Note: the PDK is modified. The flow below ran on ASAP7 with modified .lib files, in which the cells' delays, pin capacitances and power were randomly rescaled. The results are therefore not those of the original ASAP7. The other PDK files (.lef, .gds, wire RC) are unchanged.

==> config.mk <==
export PLATFORM = asap7
export DESIGN_NAME = pipe_skid_reg
export DESIGN_NICKNAME = d
export VERILOG_FILES = /design/src/rtl/pipe_skid_reg_pkg.sv /design/src/rtl/pipe_skid_reg_data.sv /design/src/rtl/pipe_skid_reg.sv
export SDC_FILE = /design/constraint.sdc
export NUM_CORES = 1
export LEC_CHECK = 0
export ABC_CLOCK_PERIOD_IN_PS = 280
export CAP_MARGIN = 40
export CORE_MARGIN = 0.75
export CORE_UTILIZATION = 59
export CORNER = TC
export CTS_BUF_LIST = BUFx2_ASAP7_75t_R
export DETAILED_ROUTE_END_ITERATION = 16
export DONT_BUFFER_PORTS = 1
export GPL_ROUTABILITY_DRIVEN = 0
export PLACE_DENSITY = 0.8
export SLEW_MARGIN = 20
export SYNTH_ARGS = -nofsm -noshare
export SYNTH_HDL_FRONTEND = slang
export SYNTH_SLANG_ARGS = --single-unit
export TC_NLDM_LIB_FILES = /design/modified/asap7sc7p5t_AO_RVT_TT_nldm_211120.lib /design/modified/asap7sc7p5t_INVBUF_RVT_TT_nldm_220122.lib /design/modified/asap7sc7p5t_OA_RVT_TT_nldm_211120.lib /design/modified/asap7sc7p5t_SIMPLE_RVT_TT_nldm_211120.lib /design/modified/asap7sc7p5t_SEQ_RVT_TT_nldm_220123.lib
==> constraint.sdc <==
# times in ps, capacitances in fF
create_clock -name clock -period 280 [get_ports clock]
set_clock_uncertainty 10 [all_clocks]
set_input_delay 28 -clock clock [delete_from_list [all_inputs] [get_ports clock]]
set_output_delay 28 -clock clock [all_outputs]
set_load 0.5 [all_outputs]
==> src/rtl/pipe_skid_reg_pkg.sv <==
// Shared pipeline definitions: default widths, skid-stage state encoding and payload layout.
package pipe_skid_reg_pkg;

  localparam int unsigned PIPE_DATA_W = 71;
  localparam int unsigned PIPE_CNT_W  = 16;
  localparam int unsigned PIPE_OCC_W  = 2;

  typedef enum logic [1:0] {
    ST_EMPTY = 2'd0,
    ST_ONE   = 2'd1,
    ST_TWO   = 2'd2
  } pipe_state_e;

  // Default payload layout carried through the stage (71 bits).
  typedef struct packed {
    logic [31:0] word_hi;
    logic [31:0] word_lo;
    logic [4:0]  dest;
    logic [1:0]  ctrl;
  } pipe_payload_t;

endpackage

==> src/rtl/pipe_skid_reg_data.sv <==
// One payload entry: enabled register with asynchronous active-low clear.
module pipe_data_reg
  import pipe_skid_reg_pkg::*;
#(
  parameter int unsigned DATA_W = PIPE_DATA_W
) (
  input  logic              clk,
  input  logic              rst_n,
  input  logic              en,
  input  logic [DATA_W-1:0] d,
  output logic [DATA_W-1:0] q
);

  always_ff @(posedge clk or negedge rst_n) begin
    if (!rst_n) begin
      q <= '0;
    end else if (en) begin
      q <= d;
    end
  end

endmodule

==> src/rtl/pipe_skid_reg.sv <==
// Two-entry skid register: registered in_ready, one-cycle latency, FIFO order,
// synchronous flush and a saturating backpressure counter.
module pipe_skid_reg
  import pipe_skid_reg_pkg::*;
#(
  parameter int unsigned DATA_W = PIPE_DATA_W,
  parameter int unsigned CNT_W  = PIPE_CNT_W
) (
  input  logic                  clock,
  input  logic                  reset,
  input  logic                  flush,
  input  logic                  in_valid,
  input  logic [DATA_W-1:0]     in_data,
  output logic                  in_ready,
  output logic                  out_valid,
  output logic [DATA_W-1:0]     out_data,
  input  logic                  out_ready,
  output logic [PIPE_OCC_W-1:0] occupancy,
  output logic [CNT_W-1:0]      stall_cnt
);

  localparam logic [CNT_W-1:0] CNT_MAX = '1;

  pipe_state_e             state_q;
  pipe_state_e             state_d;
  logic                    in_ready_q;
  logic                    out_valid_q;
  logic [PIPE_OCC_W-1:0]   occ_q;
  logic [CNT_W-1:0]        stall_q;

  logic                    xfer_in_c;
  logic                    xfer_out_c;
  logic                    load_main_c;
  logic                    load_skid_c;
  logic                    main_from_skid_c;
  logic [DATA_W-1:0]       main_d_c;
  logic [DATA_W-1:0]       main_q;
  logic [DATA_W-1:0]       skid_q;

  assign xfer_in_c  = in_valid & in_ready_q;
  assign xfer_out_c = out_valid_q & out_ready;

  // State register; handshake/status outputs are re-registered from next state.
  always_ff @(posedge clock or negedge reset) begin
    if (!reset) begin
      state_q     <= ST_EMPTY;
      in_ready_q  <= 1'b1;
      out_valid_q <= 1'b0;
      occ_q       <= '0;
    end else begin
      state_q     <= state_d;
      in_ready_q  <= (state_d != ST_TWO);
      out_valid_q <= (state_d != ST_EMPTY);
      occ_q       <= PIPE_OCC_W'(state_d);
    end
  end

  // Next-state and entry load control; flush overrides every transfer.
  always_comb begin
    state_d          = state_q;
    load_main_c      = 1'b0;
    load_skid_c      = 1'b0;
    main_from_skid_c = 1'b0;
    if (flush) begin
      state_d = ST_EMPTY;
    end else begin
      case (state_q)
        ST_EMPTY: begin
          if (xfer_in_c) begin
            load_main_c = 1'b1;
            state_d     = ST_ONE;
          end
        end
        ST_ONE: begin
          case ({xfer_in_c, xfer_out_c})
            2'b10: begin
              load_skid_c = 1'b1;
              state_d     = ST_TWO;
            end
            2'b01: begin
              state_d = ST_EMPTY;
            end
            2'b11: begin
              load_main_c = 1'b1;
            end
            default: begin
            end
          endcase
        end
        ST_TWO: begin
          if (xfer_out_c) begin
            load_main_c      = 1'b1;
            main_from_skid_c = 1'b1;
            state_d          = ST_ONE;
          end
        end
        default: begin
          state_d = ST_EMPTY;
        end
      endcase
    end
  end

  assign main_d_c = main_from_skid_c ? skid_q : in_data;

  // Backpressure counter survives flush; only reset clears it.
  always_ff @(posedge clock or negedge reset) begin
    if (!reset) begin
      stall_q <= '0;
    end else if (out_valid_q && !out_ready && !flush && (stall_q != CNT_MAX)) begin
      stall_q <= stall_q + CNT_W'(1);
    end
  end

  pipe_data_reg #(
    .DATA_W (DATA_W)
  ) u_main (
    .clk   (clock),
    .rst_n (reset),
    .en    (load_main_c),
    .d     (main_d_c),
    .q     (main_q)
  );

  pipe_data_reg #(
    .DATA_W (DATA_W)
  ) u_skid (
    .clk   (clock),
    .rst_n (reset),
    .en    (load_skid_c),
    .d     (in_data),
    .q     (skid_q)
  );

  assign in_ready  = in_ready_q;
  assign out_valid = out_valid_q;
  assign out_data  = main_q;
  assign occupancy = occ_q;
  assign stall_cnt = stall_q;

endmodule

==> asap7_excerpts/config.mk <==
# From asap7/config.mk (excerpt)
# A value set with ?= is a default, which the design's own settings replace.
export DONT_USE_CELLS          = *x1p*_ASAP7* *xp*_ASAP7*
export DONT_USE_CELLS          += SDF* ICG*
export IO_PLACER_H             ?= M4
export IO_PLACER_V             ?= M5
export PLACE_DENSITY ?= 0.60
export MIN_ROUTING_LAYER       ?= M2
export MIN_CLK_ROUTING_LAYER   ?= M4
export MAX_ROUTING_LAYER       ?= M7
==> asap7_excerpts/tech.lef <==
# From asap7/lef/asap7_tech_1x_201209.lef (excerpt)
LAYER M1
  TYPE ROUTING ;
  DIRECTION VERTICAL ;
  PITCH 0.036 ;
  WIDTH 0.018 ;
END M1
LAYER M2
  TYPE ROUTING ;
  DIRECTION HORIZONTAL ;
  WIDTH 0.018 ;
  PITCH 0.045 0.036 ;
END M2
LAYER M3
  TYPE ROUTING ;
  DIRECTION VERTICAL ;
  PITCH 0.036 ;
  WIDTH 0.018 ;
END M3
LAYER M4
  TYPE ROUTING ;
  DIRECTION HORIZONTAL ;
  PITCH 0.048 ;
  WIDTH 0.024 ;
END M4
LAYER M5
  TYPE ROUTING ;
  DIRECTION VERTICAL ;
  PITCH 0.048 ;
  WIDTH 0.024 ;
END M5
LAYER M6
  TYPE ROUTING ;
  DIRECTION HORIZONTAL ;
  PITCH 0.064 ;
  WIDTH 0.032 ;
END M6
LAYER M7
  TYPE ROUTING ;
  DIRECTION VERTICAL ;
  PITCH 0.064 ;
  WIDTH 0.032 ;
  TYPE ROUTING ;
  DIRECTION VERTICAL ;
END M7
# From asap7/lef/asap7sc7p5t_28_R_1x_220121a.lef (excerpt)
SITE asap7sc7p5t
  CLASS CORE ;
  SIZE 0.054 BY 0.270 ;
END asap7sc7p5t
==> asap7_excerpts/setRC.tcl <==
# From asap7/setRC.tcl (excerpt)
# Resistance in kohm and capacitance in fF, per um of wire. Final timing uses extracted values instead.
set_layer_rc -layer M2 -resistance 4.62311E-02 -capacitance 1.84542E-01
set_layer_rc -layer M3 -resistance 3.63251E-02 -capacitance 1.53955E-01
set_layer_rc -layer M4 -resistance 2.03083E-02 -capacitance 1.89434E-01
set_layer_rc -layer M5 -resistance 1.93005E-02 -capacitance 1.71593E-01
set_layer_rc -layer M6 -resistance 1.18619E-02 -capacitance 1.76146E-01
set_layer_rc -layer M7 -resistance 1.25311E-02 -capacitance 1.47030E-01
set_wire_rc -signal -resistance 3.23151E-02 -capacitance 1.73323E-01
set_wire_rc -clock -resistance 5.13971E-02 -capacitance 1.44549E-01
==> asap7_excerpts/modified/cells.lib <==
/* modified .lib: these are not the original PDK's values */
/* Excerpt of the modified library that the flow read. It holds, for a selection of cell families,
   the type with the most instances after synthesis of run 1. It also covers part of the worst setup
   path after layout of run 1. Some of that path's arcs have their delay table, with only the index
   points near the path's slews and loads. Further tables are examples, with their first few index
   points only. All files have the units and conditions of the first. Everything else is left out.
   */
/* /design/modified/asap7sc7p5t_AO_RVT_TT_nldm_211120.lib (modified) */
library (asap7sc7p5t_AO_RVT_TT_nldm_211120) {
  delay_model : table_lookup;
  capacitive_load_unit (1,ff);
  leakage_power_unit : "1pW";
  time_unit : "1ps";
  voltage_unit : "1V";
  nom_voltage : 0.7;
  lu_table_template (delay_template_7x7_x1) {
    variable_1 : input_net_transition;
    variable_2 : total_output_net_capacitance;
  }
  power_lut_template (power_template_7x7_x1) {
    variable_1 : input_transition_time;
    variable_2 : total_output_net_capacitance;
  }
  cell (AO21x2_ASAP7_75t_R) {
    area : 0.10206;
    pin (Y) {
      direction : output;
      function : "(A1 * A2) + (B)";
      timing () {
        related_pin : "A1";
        timing_sense : positive_unate;
        timing_type : combinational;
        cell_fall (delay_template_7x7_x1) {
          index_1 ("5, 10, 20");
          index_2 ("2.88, 5.76, 11.52");
          values ( \
            "30.5593, 36.8707, 47.9497", \
            "32.0849, 38.4105, 49.5052", \
            "35.7006, 42.0302, 53.1324" \
          );
        }
      }
    }
    pin (A1) {
      direction : input;
      capacitance : 0.628663;
      rise_capacitance : 0.628663;
      fall_capacitance : 0.620106;
    }
    pin (A2) {
      direction : input;
      capacitance : 0.646134;
      rise_capacitance : 0.646134;
      fall_capacitance : 0.64568;
    }
    pin (B) {
      direction : input;
      capacitance : 0.646864;
      rise_capacitance : 0.638683;
      fall_capacitance : 0.646864;
    }
  }
  cell (AOI21x1_ASAP7_75t_R) {
    area : 0.11664;
    leakage_power () {
      value : 99.028;
    }
    pin (Y) {
      direction : output;
      function : "(!A1 * !B) + (!A2 * !B)";
      internal_power () {
        related_pin : "B";
        when : "(!A1 * !A2)";
        rise_power (power_template_7x7_x1) {
          index_1 ("5, 10, 20");
          index_2 ("0.36, 0.72, 1.44");
          values ( \
            "0.167414, 0.170019, 0.173197", \
            "0.163622, 0.166862, 0.169793", \
            "0.163449, 0.163409, 0.164426" \
          );
        }
      }
    }
    pin (A1) {
      direction : input;
      capacitance : 1.25715;
      rise_capacitance : 1.24168;
      fall_capacitance : 1.25715;
    }
    pin (A2) {
      direction : input;
      capacitance : 1.08852;
      rise_capacitance : 1.08852;
      fall_capacitance : 1.08759;
    }
    pin (B) {
      direction : input;
      capacitance : 1.28184;
      rise_capacitance : 1.28184;
      fall_capacitance : 1.27961;
    }
  }
}
/* /design/modified/asap7sc7p5t_INVBUF_RVT_TT_nldm_220122.lib (modified) */
library (asap7sc7p5t_INVBUF_RVT_TT_nldm_211120) {
  lu_table_template (delay_template_7x7_x1) {
    variable_1 : input_net_transition;
    variable_2 : total_output_net_capacitance;
  }
  cell (BUFx10_ASAP7_75t_R) {
    area : 0.20412;
    pin (Y) {
      direction : output;
      function : "A";
      timing () {
        related_pin : "A";
        timing_sense : positive_unate;
        timing_type : combinational;
        cell_fall (delay_template_7x7_x1) {
          index_1 ("20, 40, 80");
          index_2 ("23.04, 46.08");
          values ( \
            "30.8194, 38.2884", \
            "36.9981, 44.4344", \
            "46.8342, 54.4257" \
          );
        }
      }
    }
    pin (A) {
      direction : input;
      capacitance : 1.49661;
      rise_capacitance : 1.49661;
      fall_capacitance : 1.49635;
    }
  }
  cell (BUFx2_ASAP7_75t_R) {
    area : 0.0729;
    leakage_power () {
      value : 115.962;
    }
    pin (Y) {
      direction : output;
      function : "A";
    }
    pin (A) {
      direction : input;
      capacitance : 0.662506;
      rise_capacitance : 0.662506;
      fall_capacitance : 0.662445;
    }
  }
  cell (INVx1_ASAP7_75t_R) {
    area : 0.04374;
    leakage_power () {
      value : 23.0215;
    }
    pin (Y) {
      direction : output;
      function : "!A";
    }
    pin (A) {
      direction : input;
      capacitance : 0.706718;
      rise_capacitance : 0.706718;
      fall_capacitance : 0.706398;
    }
  }
  cell (INVx3_ASAP7_75t_R) {
    area : 0.0729;
    pin (Y) {
      direction : output;
      function : "!A";
      timing () {
        related_pin : "A";
        timing_sense : negative_unate;
        timing_type : combinational;
        cell_fall (delay_template_7x7_x1) {
          index_1 ("20, 40");
          index_2 ("1.44, 2.88, 5.76");
          values ( \
            "8.13449, 10.6582, 14.5212", \
            "10.5746, 14.0864, 19.3904" \
          );
        }
      }
    }
    pin (A) {
      direction : input;
      capacitance : 2.01422;
      rise_capacitance : 2.01294;
      fall_capacitance : 2.01422;
    }
  }
}
/* /design/modified/asap7sc7p5t_OA_RVT_TT_nldm_211120.lib (modified) */
library (asap7sc7p5t_OA_RVT_TT_nldm_211120) {
  lu_table_template (delay_template_7x7_x1) {
    variable_1 : input_net_transition;
    variable_2 : total_output_net_capacitance;
  }
  power_lut_template (power_template_7x7_x1) {
    variable_1 : input_transition_time;
    variable_2 : total_output_net_capacitance;
  }
  cell (OA211x2_ASAP7_75t_R) {
    area : 0.11664;
    leakage_power () {
      value : 96.6521;
    }
    pin (Y) {
      direction : output;
      function : "(A1 * B * C) + (A2 * B * C)";
      timing () {
        related_pin : "A1";
        timing_sense : positive_unate;
        timing_type : combinational;
        cell_rise (delay_template_7x7_x1) {
          index_1 ("5, 10, 20");
          index_2 ("1.44, 2.88");
          values ( \
            "34.1245, 39.5552", \
            "35.9522, 41.3897", \
            "39.9669, 45.3848" \
          );
        }
      }
      internal_power () {
        related_pin : "C";
        when : "(!A1 * A2 * B)";
        rise_power (power_template_7x7_x1) {
          index_1 ("5, 10, 20");
          index_2 ("1.44, 2.88");
          values ( \
            "0.162381, 0.167715", \
            "0.160681, 0.166135", \
            "0.159469, 0.164505" \
          );
        }
      }
    }
    pin (A1) {
      direction : input;
      capacitance : 0.497854;
      rise_capacitance : 0.492785;
      fall_capacitance : 0.497854;
    }
    pin (A2) {
      direction : input;
      capacitance : 0.527246;
      rise_capacitance : 0.526984;
      fall_capacitance : 0.527246;
    }
    pin (B) {
      direction : input;
      capacitance : 0.401688;
      rise_capacitance : 0.401688;
      fall_capacitance : 0.3953;
    }
    pin (C) {
      direction : input;
      capacitance : 0.412543;
      rise_capacitance : 0.412543;
      fall_capacitance : 0.403773;
    }
  }
}
/* /design/modified/asap7sc7p5t_SIMPLE_RVT_TT_nldm_211120.lib (modified) */
library (asap7sc7p5t_SIMPLE_RVT_TT_nldm_211120) {
  lu_table_template (delay_template_7x7_x1) {
    variable_1 : input_net_transition;
    variable_2 : total_output_net_capacitance;
  }
  cell (AND2x2_ASAP7_75t_R) {
    area : 0.08748;
    leakage_power () {
      value : 109.344;
    }
    pin (Y) {
      direction : output;
      function : "(A * B)";
      timing () {
        related_pin : "A";
        timing_sense : positive_unate;
        timing_type : combinational;
        cell_rise (delay_template_7x7_x1) {
          index_1 ("5, 10, 20");
          index_2 ("1.44, 2.88, 5.76");
          values ( \
            "17.6594, 20.9158, 26.5735", \
            "18.7602, 22.0068, 27.6863", \
            "20.8582, 24.0992, 29.7642" \
          );
        }
      }
    }
    pin (A) {
      direction : input;
      capacitance : 0.541325;
      rise_capacitance : 0.541325;
      fall_capacitance : 0.526515;
    }
    pin (B) {
      direction : input;
      capacitance : 0.589481;
      rise_capacitance : 0.589148;
      fall_capacitance : 0.589481;
    }
  }
  cell (NAND2x1_ASAP7_75t_R) {
    area : 0.08748;
    leakage_power () {
      value : 52.0042;
    }
    pin (Y) {
      direction : output;
      function : "(!A) + (!B)";
      timing () {
        related_pin : "A";
        timing_sense : negative_unate;
        timing_type : combinational;
        cell_rise (delay_template_7x7_x1) {
          index_1 ("5, 10, 20");
          index_2 ("0.72, 1.44");
          values ( \
            "7.26397, 9.33891", \
            "8.46475, 10.6078", \
            "11.0255, 13.1281" \
          );
        }
      }
    }
    pin (A) {
      direction : input;
      capacitance : 1.00008;
      rise_capacitance : 1.00008;
      fall_capacitance : 0.963511;
    }
    pin (B) {
      direction : input;
      capacitance : 1.00023;
      rise_capacitance : 0.998731;
      fall_capacitance : 1.00023;
    }
  }
  cell (NOR2x1_ASAP7_75t_R) {
    area : 0.08748;
    leakage_power () {
      value : 40.2108;
    }
    pin (Y) {
      direction : output;
      function : "(!A * !B)";
      timing () {
        related_pin : "A";
        timing_sense : negative_unate;
        timing_type : combinational;
        cell_rise (delay_template_7x7_x1) {
          index_1 ("5, 10, 20");
          index_2 ("0.72, 1.44, 2.88");
          values ( \
            "9.11622, 11.872, 17.301", \
            "10.5931, 13.3707, 18.8279", \
            "12.938, 16.0287, 21.5152" \
          );
        }
      }
    }
    pin (A) {
      direction : input;
      capacitance : 1.15156;
      rise_capacitance : 1.1083;
      fall_capacitance : 1.15156;
    }
    pin (B) {
      direction : input;
      capacitance : 1.16976;
      rise_capacitance : 1.16976;
      fall_capacitance : 1.16692;
    }
  }
  cell (OR3x1_ASAP7_75t_R) {
    area : 0.08748;
    leakage_power () {
      value : 57.2962;
    }
    pin (Y) {
      direction : output;
      function : "(A) + (B) + (C)";
    }
    pin (A) {
      direction : input;
      capacitance : 0.851773;
      rise_capacitance : 0.851773;
      fall_capacitance : 0.848753;
    }
    pin (B) {
      direction : input;
      capacitance : 0.796409;
      rise_capacitance : 0.78011;
      fall_capacitance : 0.796409;
    }
    pin (C) {
      direction : input;
      capacitance : 0.796821;
      rise_capacitance : 0.779001;
      fall_capacitance : 0.796821;
    }
  }
  cell (OR5x1_ASAP7_75t_R) {
    area : 0.11664;
    pin (Y) {
      direction : output;
      function : "(A) + (B) + (C) + (D) + (E)";
      timing () {
        related_pin : "B";
        timing_sense : positive_unate;
        timing_type : combinational;
        cell_fall (delay_template_7x7_x1) {
          index_1 ("10, 20");
          index_2 ("2.88, 5.76");
          values ( \
            "43.5654, 53.3092", \
            "45.3156, 55.0504" \
          );
        }
      }
    }
    pin (A) {
      direction : input;
      capacitance : 0.743992;
      rise_capacitance : 0.743992;
      fall_capacitance : 0.742028;
    }
    pin (B) {
      direction : input;
      capacitance : 0.67632;
      rise_capacitance : 0.659745;
      fall_capacitance : 0.67632;
    }
    pin (C) {
      direction : input;
      capacitance : 0.673929;
      rise_capacitance : 0.656878;
      fall_capacitance : 0.673929;
    }
    pin (D) {
      direction : input;
      capacitance : 0.674836;
      rise_capacitance : 0.658139;
      fall_capacitance : 0.674836;
    }
    pin (E) {
      direction : input;
      capacitance : 0.728559;
      rise_capacitance : 0.710653;
      fall_capacitance : 0.728559;
    }
  }
  cell (TIEHIx1_ASAP7_75t_R) {
    area : 0.04374;
    leakage_power () {
      value : 0.692698;
    }
    pin (H) {
      direction : output;
      function : "1";
    }
  }
  cell (XNOR2x2_ASAP7_75t_R) {
    area : 0.16038;
    leakage_power () {
      value : 125.365;
    }
    pin (Y) {
      direction : output;
      function : "(A * B) + (!A * !B)";
      timing () {
        related_pin : "A";
        timing_sense : positive_unate;
        timing_type : combinational;
        when : "B";
        cell_rise (delay_template_7x7_x1) {
          index_1 ("5, 10");
          index_2 ("1.44, 2.88");
          values ( \
            "22.791, 26.6373", \
            "23.9926, 27.8385" \
          );
        }
      }
    }
    pin (A) {
      direction : input;
      capacitance : 1.11855;
      rise_capacitance : 1.11365;
      fall_capacitance : 1.11855;
    }
    pin (B) {
      direction : input;
      capacitance : 1.0814;
      rise_capacitance : 1.0814;
      fall_capacitance : 0.961135;
    }
  }
}
/* /design/modified/asap7sc7p5t_SEQ_RVT_TT_nldm_220123.lib (modified) */
library (asap7sc7p5t_SEQ_RVT_TT_nldm_220123) {
  lu_table_template (delay_template_7x7) {
    variable_1 : input_net_transition;
    variable_2 : total_output_net_capacitance;
  }
  power_lut_template (passive_power_template_7x1) {
    variable_1 : input_transition_time;
  }
  cell (DFFASRHQNx1_ASAP7_75t_R) {
    area : 0.37908;
    leakage_power () {
      value : 199.103;
    }
    pin (QN) {
      direction : output;
      function : "IQN";
      timing () {
        related_pin : "CLK";
        timing_sense : non_unate;
        timing_type : rising_edge;
        cell_rise (delay_template_7x7) {
          index_1 ("10, 20, 40");
          index_2 ("2.88, 5.76");
          values ( \
            "60.0574, 72.7546", \
            "63.0845, 75.7773", \
            "68.1012, 80.7976" \
          );
        }
      }
    }
    pin (CLK) {
      direction : input;
      capacitance : 0.499931;
      rise_capacitance : 0.499931;
      fall_capacitance : 0.497984;
      internal_power () {
        when : "(!D * !RESETN * !SETN * !QN)";
        rise_power (passive_power_template_7x1) {
          index_1 ("5, 10, 20");
          values ( \
            "0.170889, 0.169029, 0.165906" \
          );
        }
      }
    }
    pin (D) {
      direction : input;
      capacitance : 0.606613;
      rise_capacitance : 0.606613;
      fall_capacitance : 0.603455;
    }
    pin (RESETN) {
      direction : input;
      capacitance : 0.798973;
      rise_capacitance : 0.798973;
      fall_capacitance : 0.79631;
    }
    pin (SETN) {
      direction : input;
      capacitance : 1.16581;
      rise_capacitance : 1.16342;
      fall_capacitance : 1.16581;
    }
    ff (IQN,IQNN) {
      clear : "!SETN";
      clocked_on : "CLK";
      next_state : "!D";
      preset : "!RESETN";
    }
  }
}
(results with the modified .lib)
# Use of the excerpt's cells after synthesis of run 1
# synth_cell_usage
lib_cell,n,area_um2
DFFASRHQNx1,162,61.411
INVx1,92,4.024
NAND2x1,76,6.648
AOI21x1,75,8.748
NOR2x1,75,6.561
OA211x2,71,8.281
BUFx2,21,1.531
OR3x1,12,1.050
XNOR2x2,7,1.123
AND2x2,3,0.262
OR5x1,2,0.233
INVx3,1,0.073
TIEHIx1,1,0.044
other types (13),125,12.306
all cells,723,112.295

# Cell delays on the worst setup path of the routed design of run 1
# Extracted parasitics: loads include the wires, and delays are computed at the effective capacitance, not at the whole load.
# layout_path_start
kind,register -> register
launch_clk_at_ps,78.3
# layout_arcs
lib_cell,arc,edges,input_wire_delay_ps,input_slew_ps,load_fF,arc_delay_ps,out_arrival_ps
DFFASRHQNx1,CLK to QN,rise to rise,0.0,37.3,3.22,68.8,147.1
INVx3,A to Y,rise to fall,0.4,38.6,3.42,14.6,162.1
OR5x1,B to Y,fall to fall,0.5,16.9,4.48,50.0,212.6
BUFx6f,A to Y,fall to fall,0.5,36.7,10.13,27.3,240.3
AO21x2,A1 to Y,fall to fall,0.2,16.1,5.46,39.6,280.2
BUFx10,A to Y,fall to fall,0.7,28.3,37.63,30.1,310.9
AOI21x1,A2 to Y,fall to rise,21.4,72.7,0.90,25.2,357.5
# layout_path_end
t_arrival_ps,357.6
required_ps,328.8
setup_slack_ps,-28.8

(results with the modified .lib)
==> results.json, run 1 <==
{
  "syn_inst": 723,
  "via_count": 9489,
  "cp_max_fo": 28,
  "die_y_um": 15.3,
  "hold_violations": 0,
  "rrSetupSlack_ps": -29,
  "power_mw": 1.91,
  "cpMaxStageDelayCell": "DFFASRHQNx1",
  "clockBufferDepth": 2,
  "violations": "negative setup slack",
  "tritoncts": "built",
  "syn2layout_area_growth_pct": 37.6,
  "placed_cell_area_um2": 122,
  "cp_data_arrival_time_ps": 358,
  "fp.dieW_um": 15.3,
  "grt_pass1_vias": 7893,
  "root_buffer": "BUFx2",
  "drtIter0Drc": 269,
  "grt_max_degree": 140,
  "cts.sinks": 162,
  "ios": 167,
  "synth_top_area_frac": 0.547,
  "hpwlAfterDp_um": 1500,
  "critPathMaxStageDelay_ps": 69,
  "path_clk_slew_ps": 37,
  "yosysSeqAreaShare": 0.547,
  "ys_types": 26,
  "synth.avg_cell_area_um2": 0.155,
  "mostFrequentLayoutCell": "BUFx2",
  "grt_pass1_wl_um": 3780,
  "worst_pin_slew_ps": 224,
  "synth_flop_cell": "DFFASRHQNx1",
  "ys_warn_count": 1,
  "synth_top_cell_by_area": "DFFASRHQNx1",
  "max_slew_margin": 0.300,
  "reg2regPathDepth": 6,
  "hold_depth": 6,
  "insertion_delay_ps": 81,
  "peakVddDrop_v": 0.00451,
  "drc": 0,
  "hold_start": "in_valid",
  "cap_viol_max_count": 0,
  "min_period_ps": 309,
  "cts.htree.levels": 4,
  "portBuffers": 0,
  "timing.fmax_mhz": 3240,
  "r2r-start": "occupancy[0]",
  "finalSetupViolations": 80,
  "rsz0062_at_grt": "true",
  "crit_required_ps": 329,
  "finalCritPeriodShare": 1.10,
  "p_per_area_nw_per_um2": 12400,
  "startpoint_type": "register",
  "maxSlewViolCount": 0,
  "hold_class": "in -> reg",
  "wl_um": 2930,
  "num_rows": 50,
  "drive_gt1_frac": 0.428,
  "numCtsBuffers": 17,
  "grt_overflow": 0,
  "ant_nets": 0,
  "async_flop_share": 1.00,
  "power.leakage_nw": 81.6,
  "vias_per_cell": 6.82,
  "crit_chain": "INVx3, OR5x1, BUFx6f, AO21x2, BUFx10, AOI21x1",
  "gr-usage-all-layers": 0.126,
  "drtPass1Iterations": 4,
  "antennaDiodeCount": 0,
  "synth_area_leaders": "DFFASRHQNx1, AOI21x1, OA211x2, NAND2x1, NOR2x1",
  "dp.cells": 976,
  "worstSetupPathType": "reg -> reg",
  "routedWlPerCell_um": 2.11,
  "die_area_um2": 234,
  "core_area_um2": 186,
  "run_status": "finished, violations left",
  "cp-end-kind": "register",
  "stdcell_area_um2": 155,
  "setup_ws_ps": -28.8,
  "start_util": 0.604,
  "holdPathEnd": "occupancy[0]",
  "ys_ff_latch": 162,
  "stdcell_count": 1391,
  "netlist_area_um2": 112,
  "mostFrequentLayoutCells": "BUFx2, DFFASRHQNx1, TIEHIx1",
  "nets": 1356,
  "r2r-end": "u_main.q[9]"
}
## worst max path at each step
stage | endpoint | startpoint | depth (start not counted) | slack (ps)
finish | u_main.q[9] | occupancy[0] | 6 | -29
global route | u_main.q[1] | occupancy[0] | 6 | -26
CTS | u_main.q[3] | occupancy[0] | 6 | -9
detailed placement | u_main.q[56] | occupancy[0] | 6 | -6
global placement | u_main.q[41] | occupancy[0] | 6 | -0.6
floorplan | stall_cnt[14] | stall_cnt[0] | 5 | 6
## registers in the layout, summed over array words and instances, names as in the netlist
| name | flops |
|---|---|
| in_ready | 1 |
| occupancy | 2 |
| out_valid | 1 |
| stall_cnt | 16 |
| u_main.q | 71 |
| u_skid.q | 71 |
## layout make-up
type                    count  area (um^2)
clock buffers              19         1.39
clock inverters            11        0.802
fillers                   576         31.4
inverters                  94         4.18
multi-input cells         419         42.2
flip-flops and latches    162         61.4
well taps                 100         2.92
tie cells                 162         7.09
repair buffers            424         34.5
## critical path, delay by kind of cell (launching register included)
kind            cells  cell delay (ps)
compound gates      2               65
buf+inv             3               72
flops               1               69
simple gates        1               50
## logic make-up after synthesis
logic type / after synthesis / synth area share
compound gates: 227 / 0.216
simple gates: 184 / 0.146
flops: 162 / 0.547
buf+inv: 141 / 0.0792
xor+xnor: 8 / 0.0116
other cells: 1 / 0.000390
## report_power, final
| group | total [mW] | internal, mW | leakage (nW) | switching, mW |
|---|---|---|---|---|
| Sequential | 0.921 | 0.677 | 20.3 | 0.245 |
| Combinational | 0.666 | 0.301 | 59.8 | 0.365 |
| Clock | 0.325 | 0.0652 | 1.48 | 0.260 |
## synthesized netlist by cell type, drive strengths merged, types with 2 or more instances
cell type and n:
NOR2 75, AO21 72, BUF 47, OR2 6, OR3 12, OAI21 2, INV 94, OA211 71
OA21 7, NAND2 76, AND2 3, XNOR2 8, OR4 7, OR5 2, AOI21 75, DFFASRHQN 162
## timing repair
item	in CTS	in global routing
hold endpoints to repair	311	85
hold buffers	203	167
gates cloned	0	7
pin swaps	2	19
setup buffers	0	8
setup endpoints to repair	71	93
## metrics by stage
step / hold WS [ps] / setup TNS, ps / util / worst slack (ps)
5_1_grt: 3.99 / -1335 / 0.831 / -25.5
6_report: 8.75 / -1162 / 0.831 / -28.8
4_1_cts: -46.8 / -267 / 0.751 / -9.02
3_5_place_dp: 1.75 / -191 / 0.657 / -5.89
3_3_place_gp: 3.04 / -2.60 / 0.657 / -0.638
2_1_floorplan: -6.00 / 0 / - / 6.19
## routing by layer
| layer | routed length [um] | part of all wire | vias up | global-route usage |
|---|---|---|---|---|
| M2 | 823 | 0.28 | 5038 | 0.269 |
| M5 | 108 | 0.037 | 0 | 0.0403 |
| M6 | 0 | 0 | 0 | 0 |
| M1 | - | - | 3323 | - |
| M3 | 1640 | 0.56 | 998 | 0.275 |
| M4 | 361 | 0.12 | 130 | 0.0319 |
| M7 | 0 | 0 | - | 0 |
No activity file was read; power rests on OpenSTA's default activity.
==> run 2, diff against run 1 <==
--- a/config.mk
+++ b/config.mk
@@ -14,7 +14,7 @@
 export DETAILED_ROUTE_END_ITERATION = 16
 export DONT_BUFFER_PORTS = 1
 export GPL_ROUTABILITY_DRIVEN = 0
-export PLACE_DENSITY = 0.8
+export PLACE_DENSITY_LB_ADDON = 0.15
 export SLEW_MARGIN = 20
 export SYNTH_ARGS = -nofsm -noshare
 export SYNTH_HDL_FRONTEND = slang
(results with the modified .lib)
==> results.json, run 2 (synthesis gave the netlist of run 1 again) <==
{
  "cp-end-kind": "register",
  "grt_pass1_vias": 7797,
  "hold_class": "in -> reg",
  "portBuffers": 0,
  "tritoncts": "built",
  "violations": "negative setup slack",
  "setup_tns_ps": -822,
  "clockBufferDepth": 2,
  "mostFrequentLayoutCells": "BUFx2, DFFASRHQNx1, TIEHIx1",
  "p_int_mw": 1.04,
  "holdWs_ps": 7.55,
  "cap_viol_max_count": 0,
  "cts.sinks": 162,
  "core_area_um2": 186,
  "worst_pin_slew_ps": 119,
  "drc": 0,
  "insertion_delay_ps": 83,
  "mostFrequentLayoutCell": "BUFx2",
  "p_seq_frac": 0.480,
  "crit_required_ps": 330,
  "start_util": 0.604,
  "p_per_area_nw_per_um2": 12400,
  "numCtsBuffers": 17,
  "antennaDiodeCount": 0,
  "ios": 167,
  "hold_violations": 0,
  "grt_pass1_wl_um": 3730,
  "syn2layout_area_growth_pct": 37.3,
  "cts.htree.levels": 4,
  "timing.fmax_mhz": 3370,
  "vias_per_cell": 6.76,
  "root_buffer": "BUFx2",
  "cp_max_fo": 22,
  "power.leakage_nw": 79.5,
  "hold_depth": 6,
  "run_status": "finished, violations left",
  "max_slew_margin": 0.628,
  "wl_m4_um": 315,
  "dp.cells": 974,
  "p_clk_frac": 0.179,
  "finalSetupViolations": 73,
  "rsz0062_at_grt": "true",
  "num_rows": 50,
  "ant_nets": 0,
  "peakVddDrop_v": 0.00546,
  "routedWlPerCell_um": 1.96,
  "fin_util": 0.829,
  "power_mw": 1.91,
  "die_area_um2": 234,
  "stdcell_count": 1393,
  "worstSetupPathType": "reg -> reg",
  "path_clk_slew_ps": 42,
  "grt_overflow": 0,
  "setup_ws_ps": -16.3,
  "drtPass1Iterations": 4,
  "fp.dieW_um": 15.3,
  "wl_um": 2730,
  "placed_cell_area_um2": 122,
  "cp_data_arrival_time_ps": 346,
  "die_y_um": 15.3,
  "nets": 1356,
  "finalCritPeriodShare": 1.06,
  "multi_input_area_um2": 42.0,
  "drive_gt1_frac": 0.428,
  "drtIter0Drc": 266,
  "grt_max_degree": 162,
  "power.switching_mw": 0.866,
  "power.share.combinational": 0.341,
  "wl_m3_um": 1480,
  "min_period_ps": 296,
  "maxSlewViolCount": 0,
  "hpwlAfterDp_um": 1500,
  "stdcell_area_um2": 154,
  "gr-usage-all-layers": 0.124,
  "reg2regPathDepth": 6,
  "fill_cells": 631,
  "power_switching_share": 0.453,
  "seq_area_um2": 61.4,
  "m2Wirelength_um": 820,
  "via_count": 9416,
  "pre_cts_ws_ps": -9.64,
  "startpoint_type": "register"
}
## run 2: cell types whose count changed in the layout (fill, tap and decap cells not counted), sizes merged
cell | previous run | this run
INV | 105 | 107
## run 2: cell type report
class                           instances  area share
Multi-Input combinational cell        419       0.273
Sequential cell                       162       0.398
Clock buffer                           19     0.00899
Inverter                               94      0.0270
Clock inverter                         13     0.00681
Timing Repair Buffer                  424       0.221
Tie cell                              162      0.0460
Tap cell                              100      0.0189
## run 2: path summary, 6_finish.rpt
path                               from            to  slack, ps
setup / recovery           occupancy[0]  u_main.q[16]        -16
min in group asynchronous         reset      in_ready         15
max in group asynchronous         reset  u_skid.q[52]         97
hold reg to reg            u_main.q[62]  u_main.q[62]         43
hold / removal                out_ready  occupancy[1]          8
setup reg to reg           occupancy[0]  u_main.q[16]        -16
## run 2: per-layer routing
layer  part of all wire  track usage
M2                 0.30        0.273
M3                 0.54        0.264
M4                 0.12       0.0331
M5                0.040       0.0404
M6                    0            0
M7                    0            0
## run 2: what timing repair did
action / 4_1_cts / 5_1_grt
cloned: 0 / 4
hold buffers: 204 / 168
setup buffers: 3 / 7
pin swaps: 10 / 14
hold endpoints to repair: 311 / 85
endpoints found under the setup margin: 68 / 91
## run 2: power groups by stage
stage               Combinational, mW  Clock, mW  Sequential, mW
finish                          0.652      0.341           0.917
global route                    0.690      0.361           0.930
CTS                             0.581      0.343           0.908
detailed placement              0.505          0           0.922
global placement                0.494          0           0.914
floorplan                       0.435          0           0.895
## run 2: critical path, cell delays in order, from the launching register on
cell	delay (ps)
DFFASRHQNx1	70
INVx3	13
OR5x1	48
BUFx6f	26
AO21x2	41
BUFx10	32
AOI21x1	22
==> run 3, diff against run 2 <==
--- a/config.mk
+++ b/config.mk
@@ -5,10 +5,11 @@
 export SDC_FILE = /design/constraint.sdc
 export NUM_CORES = 1
 export LEC_CHECK = 0
+export ABC_AREA = 1
 export ABC_CLOCK_PERIOD_IN_PS = 280
 export CAP_MARGIN = 40
 export CORE_MARGIN = 0.75
-export CORE_UTILIZATION = 59
+export CORE_UTILIZATION = 44
 export CORNER = TC
 export CTS_BUF_LIST = BUFx2_ASAP7_75t_R
 export DETAILED_ROUTE_END_ITERATION = 16
(results with the modified .lib)
==> results.json, run 3 <==
{
  "run_status": "finished, violations left",
  "violations": "negative setup slack",
  "ys_types": 28,
  "synth_top_area_frac": 0.404,
  "crit_start": "out_valid",
  "crit_chain": "INVx3, NAND2x2, AND2x4, NAND3x2, BUFx24, OA21x2, BUFx2",
  "yosysSeqAreaShare": 0.404,
  "synth_area_leaders": "DFFASRHQNx1, NAND2x1, NAND2x2, NAND3x2, INVx1",
  "stdcell_count": 1818,
  "synth_compound_area_frac": 0.0512,
  "maxSlewViolCount": 0,
  "insertion_delay_ps": 83,
  "max_slew_margin": 0.508,
  "finalCritPeriodShare": 1.02,
  "seq_area_um2": 61.4,
  "core_area_um2": 340,
  "r2r-start": "out_valid",
  "synth_comb_area_leader": "simple AND/OR/NAND/NOR gates",
  "nets": 1746,
  "syn2layout_area_growth_pct": 30.4,
  "fill_cells": 1757,
  "worst_pin_slew_ps": 158,
  "post-synth-top-count-cell": "NAND2x1",
  "cpMaxStageDelayCell": "DFFASRHQNx1",
  "critPathMaxStageDelay_ps": 70,
  "synthAdderAreaFrac": 0,
  "drtIter0Drc": 160,
  "path_buf_inv": 3,
  "die_y_um": 20.1,
  "cts.htree.levels": 4,
  "multi_input_area_um2": 74.4,
  "synth.avg_cell_area_um2": 0.145,
  "ios": 167,
  "drtPass1Iterations": 4,
  "m2Wirelength_um": 1160,
  "wl_m4_um": 236,
  "p_per_area_nw_per_um2": 9890,
  "crit_required_ps": 336,
  "syn_inst": 1050,
  "hpwlAfterDp_um": 1760,
  "peakVddDrop_v": 0.00364,
  "rsz0062_at_grt": "true",
  "cp.depth": 7,
  "power_mw": 1.96,
  "hold_violations": 0,
  "ys_ff_latch": 162,
  "r2r-end": "u_skid.q[6]",
  "finalSetupViolations": 2,
  "num_rows": 68,
  "dp.cells": 1314,
  "cts.sinks": 162,
  "placed_cell_area_um2": 160,
  "critPathCapture": "u_skid.q[6]",
  "wl_m3_um": 1530,
  "mostFrequentLayoutCells": "BUFx2, NAND2x1, INVx1",
  "numCtsBuffers": 17,
  "holdWs_ps": 9.66,
  "start_util": 0.447,
  "synth_top_cell_by_area": "DFFASRHQNx1",
  "drive_gt1_frac": 0.457,
  "gr-usage-all-layers": 0.0878,
  "routedWlPerCell_um": 1.65,
  "cp_data_arrival_time_ps": 341,
  "die_area_um2": 403,
  "min_period_ps": 285,
  "tritoncts": "built",
  "hold_start": "in_data[34]",
  "worstSetupPathType": "reg -> reg",
  "timing.fmax_mhz": 3510,
  "clockBufferDepth": 2,
  "drc": 0,
  "synth_flop_cell": "DFFASRHQNx1",
  "power.leakage_nw": 96.8,
  "startpoint_type": "register",
  "reg2regPathDepth": 7,
  "root_buffer": "BUFx2",
  "antennaDiodeCount": 0,
  "mostFrequentLayoutCell": "BUFx2",
  "grt_overflow": 0,
  "stdcell_area_um2": 198,
  "via_count": 10700,
  "synth-simple-area-share": 0.434,
  "cp-end-kind": "register",
  "cap_viol_max_count": 0,
  "critPathTopFamily": "flip-flops",
  "portBuffers": 0,
  "setup_ws_ps": -5.00,
  "grt_max_degree": 138,
  "path_clk_slew_ps": 38,
  "grt_pass1_vias": 9488,
  "grt_pass1_wl_um": 4610,
  "async_flop_share": 1.00,
  "rrSetupSlack_ps": -5,
  "vias_per_cell": 5.88,
  "cp_max_fo": 53,
  "ant_nets": 0,
  "hold_class": "in -> reg",
  "ys_warn_count": 1,
  "netlist_area_um2": 152,
  "fp.dieW_um": 20.1,
  "ys_top_cells_by_count": "NAND2x1, INVx1, DFFASRHQNx1",
  "synth-xor-area-share": 0.00422,
  "wl_um": 3000
}
[run 3: final cells by class]
class                      count  area share
tap                          136      0.0200
tie                          162      0.0358
multi-input combinational    626       0.376
clock inverter                14     0.00442
inverter                     207      0.0467
sequential                   162       0.310
timing repair buffer         494       0.201
clock buffer                  17     0.00626
[run 3: worst min path at each step]
| stage | to | slack, ps | cells after the start |
|---|---|---|---|
| global route | u_main.q[34] | 1 | 8 |
| floorplan | in_ready | -6 | 0 |
| detailed placement | u_main.q[55] | 3 | 0 |
| CTS | occupancy[0] | -53 | 3 |
| finish | u_main.q[34] | 10 | 8 |
| global placement | u_main.q[55] | 3 | 0 |
[run 3: through the flow]
stage	setup TNS [ps]	setup slack, ps	util
global route	-31.8	-8.05	0.582
floorplan	0	44.2	-
detailed placement	0	16.4	0.471
finish	-6.18	-5.00	0.582
global placement	0	18.2	0.471
CTS	0	6.62	0.536
[run 3: report_power, final]
group | leakage, nW | internal [mW] | switching [mW]
sequential | 20.0 | 0.599 | 0.138
clock | 1.35 | 0.0595 | 0.263
combinational | 75.4 | 0.406 | 0.492
[run 3: kinds of logic after synthesis]
family,Yosys count
compound gates,76
xor+xnor,4
other cells,1
simple gates,546
flops,162
buf+inv,261
[run 3: metal layers]
metal  global-route usage  vias up  share of wire
M7                      0        -              0
M5                 0.0227        0          0.025
M4                 0.0273      102          0.079
M1                      -     4155              -
M6                      0        0              0
M3                  0.177      507           0.51
M2                  0.204     5928           0.39
[run 3: worst reg2reg max path, stage by stage, from the launching register on]
cell	delay, ps
DFFASRHQNx1	70
INVx3	17
NAND2x2	12
AND2x4	23
NAND3x2	18
BUFx24	32
OA21x2	70
BUFx2	16
[run 3: repair_timing]
action | CTS | global route
setup buffers | 0 | 5
hold buffers | 272 | 195
hold endpoints to repair | 323 | 187
endpoints found under the setup margin | 0 | 65
